[src/rtl/demux_1_8_tdm.sv]
// demux_1_8_tdm: receive side of an 8:1 TDM lane; hunts for frame_start, then spreads samples over o0..o7.
// Optional macro DEMUX_DBUF_EN: capture into an 8-entry buffer and present whole frames at once.
module demux_1_8_tdm #(
   parameter int W = 1
) (
   input  logic         clk,
   input  logic         rst_n,
   input  logic [W-1:0] in1,
   input  logic         frame_start,
   input  logic         en,
   output logic         S2,
   output logic         S1,
   output logic         S0,
   output logic [W-1:0] o0,
   output logic [W-1:0] o1,
   output logic [W-1:0] o2,
   output logic [W-1:0] o3,
   output logic [W-1:0] o4,
   output logic [W-1:0] o5,
   output logic [W-1:0] o6,
   output logic [W-1:0] o7,
   output logic         frame_valid,
   output logic         sync_err,
   output logic         locked
);

   typedef enum logic {
      HUNT  = 1'b0,
      TRACK = 1'b1
   } state_t;

   state_t       state_q;
   logic [2:0]   slot_q;
   logic         frame_valid_q;
   logic         sync_err_q;
   logic         locked_q;
   logic [W-1:0] lane_q [8];
   logic [W-1:0] lane_d [8];

   logic         wr_en_s;
   logic [2:0]   wr_slot_s;
   logic         mis_s;
   logic         done_s;

   // Accept decode: which slot (if any) the current sample lands in.
   always_comb begin
      wr_en_s   = 1'b0;
      wr_slot_s = slot_q;
      mis_s     = 1'b0;
      done_s    = 1'b0;
      if (en) begin
         case (state_q)
            HUNT: begin
               wr_en_s   = frame_start;
               wr_slot_s = 3'd0;
            end
            TRACK: begin
               wr_en_s = 1'b1;
               if (frame_start) begin
                  wr_slot_s = 3'd0;
                  mis_s     = (slot_q != 3'd0);
               end else begin
                  wr_slot_s = slot_q;
               end
            end
            default: begin
               wr_en_s   = 1'b0;
               wr_slot_s = 3'd0;
            end
         endcase
         // A marker forces slot 0, so a slot-7 write can never coincide with a resync.
         done_s = wr_en_s && (wr_slot_s == 3'd7);
      end else begin
         wr_en_s = 1'b0;
         done_s  = 1'b0;
      end
   end

   // Lock/slot state machine with registered strobes.
   always_ff @(posedge clk or negedge rst_n) begin
      if (!rst_n) begin
         state_q       <= HUNT;
         slot_q        <= 3'd0;
         frame_valid_q <= 1'b0;
         sync_err_q    <= 1'b0;
         locked_q      <= 1'b0;
      end else begin
         frame_valid_q <= 1'b0;
         sync_err_q    <= 1'b0;
         if (wr_en_s) begin
            state_q       <= TRACK;
            locked_q      <= 1'b1;
            slot_q        <= wr_slot_s + 3'd1;
            sync_err_q    <= mis_s;
            frame_valid_q <= done_s;
         end
      end
   end

`ifdef DEMUX_DBUF_EN
   logic [W-1:0] cap_q [8];
   logic [W-1:0] cap_d [8];

   // Capture buffer fills slot by slot; lanes copy it (including the slot-7 sample) on completion.
   always_comb begin
      for (int k = 0; k < 8; k++) begin
         cap_d[k]  = (wr_en_s && (wr_slot_s == 3'(k))) ? in1 : cap_q[k];
         lane_d[k] = done_s ? cap_d[k] : lane_q[k];
      end
   end

   // Capture buffer storage.
   always_ff @(posedge clk or negedge rst_n) begin
      if (!rst_n) begin
         for (int k = 0; k < 8; k++) begin
            cap_q[k] <= '0;
         end
      end else begin
         for (int k = 0; k < 8; k++) begin
            cap_q[k] <= cap_d[k];
         end
      end
   end
`else
   // Lanes update directly as their slot is written.
   always_comb begin
      for (int k = 0; k < 8; k++) begin
         lane_d[k] = (wr_en_s && (wr_slot_s == 3'(k))) ? in1 : lane_q[k];
      end
   end
`endif

   // Lane output registers.
   always_ff @(posedge clk or negedge rst_n) begin
      if (!rst_n) begin
         for (int k = 0; k < 8; k++) begin
            lane_q[k] <= '0;
         end
      end else begin
         for (int k = 0; k < 8; k++) begin
            lane_q[k] <= lane_d[k];
         end
      end
   end

   assign S2          = slot_q[2];
   assign S1          = slot_q[1];
   assign S0          = slot_q[0];
   assign o0          = lane_q[0];
   assign o1          = lane_q[1];
   assign o2          = lane_q[2];
   assign o3          = lane_q[3];
   assign o4          = lane_q[4];
   assign o5          = lane_q[5];
   assign o6          = lane_q[6];
   assign o7          = lane_q[7];
   assign frame_valid = frame_valid_q;
   assign sync_err    = sync_err_q;
   assign locked      = locked_q;

endmodule

[config.mk]
export PLATFORM = ihp-sg13g2
export DESIGN_NAME = demux_1_8_tdm
export DESIGN_NICKNAME = d
export VERILOG_FILES = /design/src/rtl/demux_1_8_tdm.sv
export SDC_FILE = /design/constraint.sdc
export NUM_CORES = 1
export LEC_CHECK = 0
export BUFFER_PORTS_ARGS = -buffer_cell sg13g2_buf_2
export CELL_PAD_IN_SITES_DETAIL_PLACEMENT = 1
export CELL_PAD_IN_SITES_GLOBAL_PLACEMENT = 1
export CORE_AREA = 22 22 85 88
export DETAILED_ROUTE_END_ITERATION = 10
export DIE_AREA = 0 0 107 110
export PLACE_DENSITY_LB_ADDON = 0.1
export SYNTH_ARGS = -nofsm -noshare
export SYNTH_HDL_FRONTEND = slang
export SYNTH_SLANG_ARGS = --single-unit
[constraint.sdc]
create_clock -name clk -period 1.8 [get_ports clk]
set_clock_uncertainty 0.05 [all_clocks]
set_input_delay 0 -clock clk [delete_from_list [all_inputs] [get_ports clk]]
set_output_delay 0 -clock clk [all_outputs]
set_load 0.02 [all_outputs]
==> results of run 1 <==
cells in the mapped netlist:
cell       n
dfrbpq_1  14
mux2_1     8
nand3_1    6
inv_1      5
nand2_1    4
a21o_1     3
buf_8      3
nor2_1     3
nor3_1     3
and2_1     2
nand2b_1   2
nand3b_1   2
o21ai_1    2
a221oi_1   1
a22oi_1    1
buf_2      1
nor4_1     1
nor4_2     1
or3_1      1
how the worst max path moves through the flow:
stage                   start  to  slack (ns)  depth (start not counted)
detailed placement  slot_q[1]  o2        0.79                          4
global route        slot_q[1]  o2        0.68                          4
finish              slot_q[1]  o3        0.78                          4
floorplan              locked  o5        0.82                          4
global placement    slot_q[1]  o2        0.79                          4
CTS                 slot_q[1]  o3        0.75                          4
cell usage in the layout, fill, tap and decap left out, types with 2 or more instances in the layout:
master    Yosys  final
buf_1         0      5
nand2_1       4      4
and2_1        2      2
nor3_1        3      3
nand3b_1      2      2
o21ai_1       2      2
dfrbpq_1     14     14
nor2_1        3      3
a21o_1        3      3
inv_1         5      5
mux2_1        8      8
nand3_1       6      6
nand2b_1      2      2
buf_2         1     21
layer usage:
metal / up-vias / global-route usage (%)
Metal5: - / 0
Metal3: 5 / 4.59
Metal1: 275 / -
Metal2: 214 / 8.17
Metal4: 0 / 0
repair_timing:
item | in CTS | in global routing
setup buffers | 0 | 0
hold endpoints to repair | 2 | 0
hold buffers | 1 | 0
final cells by class:
| cell class | instances | share of cell area, % |
|---|---|---|
| multi-input cells | 40 | 32.8 |
| repair buffers | 24 | 15.2 |
| flip-flops and latches | 14 | 48.2 |
| clock buffers | 3 | 1.91 |
| inverters | 5 | 1.91 |
through the flow:
stage	setup slack, ns	total power, mW	hold slack (ns)
global placement	0.794	0.797	0.171
finish	0.779	0.876	0.00731
detailed placement	0.793	0.799	0.170
CTS	0.755	0.892	0.0000936
global route	0.684	0.923	0.00511
floorplan	0.818	0.713	0.0311
state kept, by name (all words and copies together), names as in the netlist:
name         flops
o2               1
slot_q           3
o1               1
sync_err         1
o3               1
o0               1
o6               1
frame_valid      1
locked           1
o5               1
o4               1
o7               1
report_power, final:
part           switching [mW]  internal, mW
Combinational           0.113         0.102
Sequential             0.0363         0.530
Clock                  0.0609        0.0336
worst max-delay path, cell delays in order (launching register included):
cell and delay, ns:
dfrbpq_1 0.25, buf_1 0.16, nand3_1 0.13, or3_1 0.18, mux2_1 0.14
cell families after synthesis:
kind of cell / after synthesis / synth area share (%)
AO/OA/AOI/OAI: 7 / 6.48
flip-flops: 14 / 54.5
buffers and inverters: 9 / 8.50
multiplexers: 8 / 11.5
AND/OR/NAND/NOR: 25 / 19.0
==> impl_metrics.env, run 1 <==
export IMPL_drt_iter0_markers=36
export IMPL_grt_pass1_vias=559
export IMPL_hold_end="frame_valid"
export IMPL_dp_cells=82
export IMPL_avgSynthCellArea_um2=20.0
export IMPL_hold_viol=0
export IMPL_synthesis_nets=68
export IMPL_ant_nets=0
export IMPL_hold_depth=3
export IMPL_yosysWarnings=1
export IMPL_critical_path_required_ns=1.82
export IMPL_clk_latency_ns=0.18
export IMPL_post_cts_resized=0
export IMPL_fanout_violations=0
export IMPL_fmax_ghz=0.980
export IMPL_antenna_found_initial=0
export IMPL_wl_metal4_um=6
export IMPL_cp_max_fo=6
export IMPL_numCtsBuffers=3
export IMPL_vias=494
export IMPL_grt_overflow_total=0
export IMPL_place_congestion=0.464
export IMPL_reg2reg_from="slot_q[1]"
export IMPL_wl_metal3_mm=1.01
export IMPL_num_rows=17
export IMPL_yosysUniqueCellTypes=19
export IMPL_grt_use_total_pct=3.09
export IMPL_fillers=283
export IMPL_final_setup_tns_ns=0
export IMPL_p_leak_nw=164
export IMPL_drive_gt1_share_pct=25.6
export IMPL_relSlewSlack_pct=91.4
export IMPL_start_util_pct=31.2
export IMPL_worst_pin_slew_ns=0.216
export IMPL_io_pins=19
export IMPL_die_w_um=107
export IMPL_grt_max_degree=9
export IMPL_port_buffers=18
export IMPL_report_final_slew_viol_count=0
export IMPL_powerDensity_mw_per_mm2=616
export IMPL_setup_viol=0
export IMPL_rsz0062_at_grt="no"
export IMPL_fin_nets=93
export IMPL_outcome="finished clean"
export IMPL_hpwlAfterDp_mm=1.86
export IMPL_maxCapViolCount=0
export IMPL_path_clk_slew_ns=0.07
export IMPL_die_area_mm2=0.0118
export IMPL_drc=0
export IMPL_seq_area_frac_synth_pct=54.5
export IMPL_wl_metal2_mm=1.36
export IMPL_r2r_slack_ns=0.78
export IMPL_path_class="register to register"
export IMPL_route_top_layer_used="Metal4"
export IMPL_yosysTopAreaCell="dfrbpq_1"
export IMPL_clockBufferDepth=2
export IMPL_postPlaceCellArea_mm2=0.00138
export IMPL_avgRoutedWirePerCell_um=27.6
export IMPL_hold_path_startpoint="en"
export IMPL_final_util_pct=35.2
export IMPL_cts_max_level=1
export IMPL_cts_root_buf="buf_2"
export IMPL_areaGrowthSynthToFinish_pct=13.0
export IMPL_instances_no_fill=86
export IMPL_coreArea_mm2=0.00404
export IMPL_well_tap_count=0
export IMPL_setup_worst_path_start_class="register"
export IMPL_synth_seq_cells=14
export IMPL_r2r_end="o3"
export IMPL_cp_data_arrival_time_ns=1.04
export IMPL_die_height_um=110
export IMPL_period_minus_slack_ns=1.02
export IMPL_multi_input_area_um2=466
export IMPL_register_area_um2=686
export IMPL_grt_pass1_wl_mm=3.75
export IMPL_syn_area_mm2=0.00126
export IMPL_end_kind="register"
export IMPL_ir_drop_mv=1.85
export IMPL_fin_crit_sh_pct=56.7
export IMPL_synth_top_area_share_pct=54.5
export IMPL_postSynthCellCount=63
export IMPL_antennaDiodeCount=0
export IMPL_drt_total_wl_mm=2.38
export IMPL_drt_pass1_iter_count=4
export IMPL_cts_sinks=14
export IMPL_final_cell_area_mm2=0.00142
export IMPL_cts_tree="built"
export IMPL_viasPerCell=5.74
export IMPL_hold_path_class="input pin to register"
export IMPL_ys_top_cells_by_area="dfrbpq_1 54%, mux2_1 12%, buf_8 5.6%"
export IMPL_ff2ff_path_depth=4
(Power assumes the default switching activity.)
==> run 2, diff against run 1 <==
--- a/config.mk
+++ b/config.mk
@@ -5,6 +5,7 @@
 export SDC_FILE = /design/constraint.sdc
 export NUM_CORES = 1
 export LEC_CHECK = 0
+export ABC_AREA = 1
 export BUFFER_PORTS_ARGS = -buffer_cell sg13g2_buf_2
 export CELL_PAD_IN_SITES_DETAIL_PLACEMENT = 1
 export CELL_PAD_IN_SITES_GLOBAL_PLACEMENT = 1
==> constraint.sdc (replaced) <==
create_clock -name clk -period 1 [get_ports clk]
set_clock_uncertainty 0.05 [all_clocks]
set_input_delay 0 -clock clk [delete_from_list [all_inputs] [get_ports clk]]
set_output_delay 0 -clock clk [all_outputs]
set_load 0.02 [all_outputs]
==> impl_metrics.env, run 2 <==
export IMPL_syn_area_mm2=0.00122
export IMPL_outcome="finished clean"
export IMPL_place_congestion=0.473
export IMPL_combinationalPowerShare_pct=27.6
export IMPL_num_rows=17
export IMPL_drt_total_wl_mm=2.65
export IMPL_instances_no_fill=113
export IMPL_clockBufferDepth=2
export IMPL_path_clk_slew_ns=0.08
export IMPL_die_height_um=110
export IMPL_die_area_mm2=0.0118
export IMPL_antenna_found_initial=0
export IMPL_synthesis_nets=85
export IMPL_layout_commonest_cell="buf_2"
export IMPL_fmax_ghz=1.05
export IMPL_path_common_cell="nand2_1"
export IMPL_well_tap_count=0
export IMPL_yosysTopAreaCell="dfrbpq_1"
export IMPL_avgRoutedWirePerCell_um=23.5
export IMPL_cts_max_level=1
export IMPL_drt_iter0_markers=39
export IMPL_yosysUniqueCellTypes=16
export IMPL_yosys_top_cells_count="22 x nand2_1, 14 x dfrbpq_1, 9 x nor2_1, 7 x inv_1, 7 x nand3_1"
export IMPL_ant_nets=0
export IMPL_grt_pass1_vias=676
export IMPL_reg2reg_from="locked"
export IMPL_cp_max_fo=5
export IMPL_drt_pass1_iter_count=4
export IMPL_yosysWarnings=1
export IMPL_critical_path_required_ns=1.02
export IMPL_drive_gt1_share_pct=28.3
export IMPL_crit_slowest_cell="dlygate4sd3_1"
export IMPL_areaGrowthSynthToFinish_pct=25.5
export IMPL_path_class="input pin to register"
export IMPL_ys_top_cells_by_area="dfrbpq_1 56%, nand2_1 13%, nor2_1 5.4%"
export IMPL_grt_max_degree=9
export IMPL_top_register="slot_q"
export IMPL_intPower_mw=1.23
export IMPL_drc=0
export IMPL_numCtsBuffers=3
export IMPL_synth_seq_cells=14
export IMPL_worst_pin_slew_ns=0.160
export IMPL_hpwlAfterDp_mm=2.05
export IMPL_synth_top_flop_cell="dfrbpq_1"
export IMPL_port_buffers=18
export IMPL_p_clk_share_pct=10.8
export IMPL_crit_path_max_incr_delay_ns=0.36
export IMPL_seq_area_frac_synth_pct=56.4
export IMPL_hold_viol=0
export IMPL_io_pins=19
export IMPL_ir_drop_mv=10.4
export IMPL_viasPerCell=5.32
export IMPL_clk_latency_ns=0.18
export IMPL_avgSynthCellArea_um2=15.2
export IMPL_die_w_um=107
export IMPL_postSynthCellCount=80
export IMPL_maxCapViolCount=0
export IMPL_mostFrequentLayoutCells="24 x buf_2, 22 x nand2_1, 13 x dfrbpq_1, 9 x nor2_1"
export IMPL_antennaDiodeCount=0
export IMPL_finalPower_mw=1.68
export IMPL_final_setup_tns_ns=0
export IMPL_end_kind="register"
export IMPL_grt_pass1_wl_mm=4.15
export IMPL_synth_most_common_cell="nand2_1"
export IMPL_fin_crit_sh_pct=94.8
export IMPL_fanout_violations=0
export IMPL_cts_root_buf="buf_2"
export IMPL_p_leak_nw=152
export IMPL_cp_data_arrival_time_ns=0.97
export IMPL_dp_cells=104
export IMPL_swShare_pct=27.0
export IMPL_coreArea_mm2=0.00404
export IMPL_fin_nets=120
export IMPL_hold_path_class="input pin to async pin"
export IMPL_ff2ff_path_depth=7
export IMPL_synth_top_area_share_pct=56.4
export IMPL_cts_sinks=14
export IMPL_worstSetupStartpoint="frame_start"
export IMPL_vias=601
export IMPL_report_final_slew_viol_count=0
export IMPL_fillers=309
export IMPL_grt_overflow_total=0
export IMPL_cts_tree="built"
export IMPL_period_minus_slack_ns=0.948
export IMPL_relSlewSlack_pct=93.6
export IMPL_largest_register_ffs=3
export IMPL_setup_worst_path_start_class="input pin"
export IMPL_start_util_pct=30.1
export IMPL_p_seq_share_pct=61.6
export IMPL_powerDensity_mw_per_mm2=1100
export IMPL_setup_viol=0
export IMPL_crit_path_cell_trace="dlygate4sd3_1 -> buf_2 -> nand2_2 -> nand3_1 -> nor2_2 -> nand2_1 -> nand2_1 -> nand2_1"
export IMPL_p_sw_uw=454
export IMPL_grt_use_total_pct=3.32
export IMPL_rsz0062_at_grt="yes"
[run 2: changes by cell type after synthesis, sizes merged, moves of 3 or more]
cell   previous run  this run
nand2             4        24
o21ai             2         6
buf               4         0
a21o              3         0
inv               5        10
nor2              3        10
mux2              8         0
[run 2: metrics by stage]
step | utilization (%) | setup slack [ns] | cell area [um2] | hold WS [ns]
5_1_grt | 37.8 | -0.0160 | 1530 | 0.0188
6_report | 37.8 | 0.0521 | 1530 | 0.0207
2_1_floorplan | - | 0.112 | 1220 | 0.0470
3_5_place_dp | 35.3 | 0.0621 | 1430 | 0.156
3_3_place_gp | 35.3 | 0.0637 | 1430 | 0.155
4_1_cts | 37.2 | 0.0165 | 1500 | 0.0221
[run 2: cell type report]
| type | instances | area [um2] | area share (%) |
|---|---|---|---|
| Multi-Input combinational cell | 56 | 466 | 30.6 |
| Inverter | 10 | 63.5 | 4.16 |
| Clock buffer | 3 | 27.2 | 1.78 |
| Timing Repair Buffer | 30 | 281 | 18.4 |
| Sequential cell | 14 | 688 | 45.1 |
[run 2: power groups by stage]
stage | combinational (mW) | clock, mW | sequential (mW)
4_1_cts | 0.479 | 0.192 | 1.04
3_3_place_gp | 0.468 | 0 | 1.06
5_1_grt | 0.520 | 0.207 | 1.05
2_1_floorplan | 0.138 | 0 | 1.17
6_report | 0.465 | 0.181 | 1.04
3_5_place_dp | 0.466 | 0 | 1.06
[run 2: cell families after synthesis]
kind of cell | synth area share, %
simple gates | 31.9
buf+inv | 5.22
compound gates | 6.42
flops | 56.4
[run 2: path summary, 6_finish.rpt]
kind,end,slack (ns)
worst max register to register,o5,0.07
worst max-delay path,o5,0.05
min in group clk,slot_q[0],0.07
max in group asynchronous,o4,0.69
worst min register to register,o1,0.25
worst min-delay path,o6,0.02
[run 2: repair_timing]
action	CTS	global route
setup buffers	0	3
setup endpoints to repair	0	10
hold endpoints to repair	7	0
resized for setup	0	2
hold buffers	3	0
[run 2: layer usage]
| metal | vias up | wire length, um | GRT usage (%) |
|---|---|---|---|
| Metal5 | - | 0 | 0 |
| Metal2 | 262 | 1450 | 8.42 |
| Metal3 | 4 | 1180 | 5.22 |
| Metal1 | 335 | - | - |
| Metal4 | 0 | 27 | 0 |
[run 2: critical path: cells and delay by family]
family	cells	cell delay, ns
buffers and inverters	2	0.45
and+or+nand+nor	6	0.52
==> run 3, diff against run 2 <==
--- a/config.mk
+++ b/config.mk
@@ -5,7 +5,6 @@
 export SDC_FILE = /design/constraint.sdc
 export NUM_CORES = 1
 export LEC_CHECK = 0
-export ABC_AREA = 1
 export BUFFER_PORTS_ARGS = -buffer_cell sg13g2_buf_2
 export CELL_PAD_IN_SITES_DETAIL_PLACEMENT = 1
 export CELL_PAD_IN_SITES_GLOBAL_PLACEMENT = 1
==> impl_metrics.env, run 3 (synthesis results as in run 1) <==
export IMPL_cts_max_level=1
export IMPL_p_clk_share_pct=10.5
export IMPL_grt_pass1_vias=613
export IMPL_mostFrequentLayoutCells="23 x buf_2, 14 x dfrbpq_1, 8 x mux2_1, 7 x buf_1, 6 x nand3_1"
export IMPL_combinationalPowerShare_pct=25.6
export IMPL_antenna_found_initial=0
export IMPL_vias=514
export IMPL_grt_pass1_wl_mm=3.86
export IMPL_grt_overflow_total=0
export IMPL_fin_crit_sh_pct=92.9
export IMPL_hpwlAfterDp_mm=1.84
export IMPL_well_tap_count=0
export IMPL_port_buffers=18
export IMPL_cp_data_arrival_time_ns=0.95
export IMPL_numCtsBuffers=3
export IMPL_setup_viol=0
export IMPL_hold_viol=0
export IMPL_fanout_violations=0
export IMPL_grt_use_total_pct=3.06
export IMPL_wl_metal4_um=0
export IMPL_intPower_mw=1.21
export IMPL_maxCapViolCount=0
export IMPL_wl_metal2_mm=1.36
export IMPL_final_setup_tns_ns=0
export IMPL_crit_path_max_incr_delay_ns=0.25
export IMPL_wl_metal3_mm=1.05
export IMPL_drt_pass1_iter_count=2
export IMPL_report_final_slew_viol_count=0
export IMPL_path_clk_slew_ns=0.08
export IMPL_layout_commonest_cell="buf_2"
export IMPL_cts_root_buf="buf_2"
export IMPL_critical_path_required_ns=1.02
export IMPL_fin_nets=99
export IMPL_swShare_pct=23.9
export IMPL_setup_worst_path_start_class="register"
export IMPL_end_kind="register"
export IMPL_final_util_pct=36.8
export IMPL_critPathTopFamily="flip-flops"
export IMPL_drc=0
export IMPL_top_register="slot_q"
export IMPL_p_seq_share_pct=63.9
export IMPL_avgRoutedWirePerCell_um=26.2
export IMPL_path_class="register to register"
export IMPL_clockBufferDepth=2
export IMPL_powerDensity_mw_per_mm2=1070
export IMPL_cts_sinks=14
export IMPL_ant_nets=0
export IMPL_areaGrowthSynthToFinish_pct=18.2
export IMPL_largest_register_ffs=3
export IMPL_crit_path_cell_trace="nand3b_1 -> buf_1 -> nor4_2 -> mux2_1"
export IMPL_drive_gt1_share_pct=26.1
export IMPL_num_rows=17
export IMPL_start_util_pct=31.2
export IMPL_fmax_ghz=1.08
export IMPL_crit_buf_inv=1
export IMPL_p_leak_nw=158
export IMPL_die_w_um=107
export IMPL_rsz0062_at_grt="no"
export IMPL_p_sw_uw=380
export IMPL_io_pins=19
export IMPL_hold_path_class="input pin to async pin"
export IMPL_die_height_um=110
export IMPL_coreArea_mm2=0.00404
export IMPL_die_area_mm2=0.0118
export IMPL_outcome="finished clean"
export IMPL_viasPerCell=5.59
export IMPL_period_minus_slack_ns=0.929
export IMPL_relSlewSlack_pct=92.1
export IMPL_crit_slowest_cell="dfrbpq_1"
export IMPL_place_congestion=0.464
export IMPL_drt_total_wl_mm=2.41
export IMPL_drt_iter0_markers=21
export IMPL_antennaDiodeCount=0
export IMPL_ir_drop_mv=5.59
export IMPL_cts_tree="built"
export IMPL_worst_pin_slew_ns=0.197
export IMPL_r2r_slack_ns=0.07
export IMPL_cp_max_fo=6
export IMPL_clk_latency_ns=0.17
export IMPL_grt_max_degree=9
## run 3: final cells by class
class / count / area, um2
Inverter: 5 / 27.2
Timing Repair Buffer: 30 / 281
Fill cell: 288 / 2550
Multi-Input combinational cell: 40 / 466
Sequential cell: 14 / 686
Clock buffer: 3 / 27.2
## run 3: metrics by stage
step | worst slack [ns] | power, mW | hold WS, ns | std cells | cell area, um2
finish | 0.0707 | 1.59 | 0.0202 | 92 | 1490
global route | 0.0203 | 1.67 | 0.0236 | 92 | 1490
CTS | 0.0404 | 1.61 | 0.0191 | 90 | 1470
detailed placement | 0.0575 | 1.45 | 0.163 | 84 | 1400
global placement | 0.0840 | 1.44 | 0.167 | 84 | 1400
floorplan | 0.0179 | 1.28 | 0.0311 | 63 | 1260
## run 3: metal layers
metal | track usage [%] | share of wire [%] | vias up
Metal2 | 7.56 | 57 | 226
Metal3 | 4.97 | 43 | 0
Metal4 | 0 | 0 | 0
Metal5 | 0 | 0 | -
Metal1 | - | - | 288
## run 3: power groups by stage
stage	Combinational, mW	Clock, mW	Sequential [mW]
2_1_floorplan	0.171	0	1.11
3_3_place_gp	0.409	0	1.03
3_5_place_dp	0.409	0	1.04
4_1_cts	0.416	0.175	1.02
5_1_grt	0.454	0.187	1.03
6_report	0.407	0.167	1.02
## run 3: final timing paths
| path | startpoint | endpoint | cells after the start |
|---|---|---|---|
| max | slot_q[2] | o4 | 4 |
| min | rst_n | slot_q[0] | 1 |
| max reg2reg | slot_q[2] | o4 | 4 |
| min reg2reg | o5 | o5 | 1 |
| max in group asynchronous | rst_n | sync_err | 2 |
| min in group clk | in1 | o4 | 2 |
## run 3: repair_timing
action,4_1_cts,5_1_grt
endpoints found under the setup margin,0,4
endpoints found under the hold margin,2,0
setup buffers,0,2
hold buffers,3,0
gates resized for setup,0,1
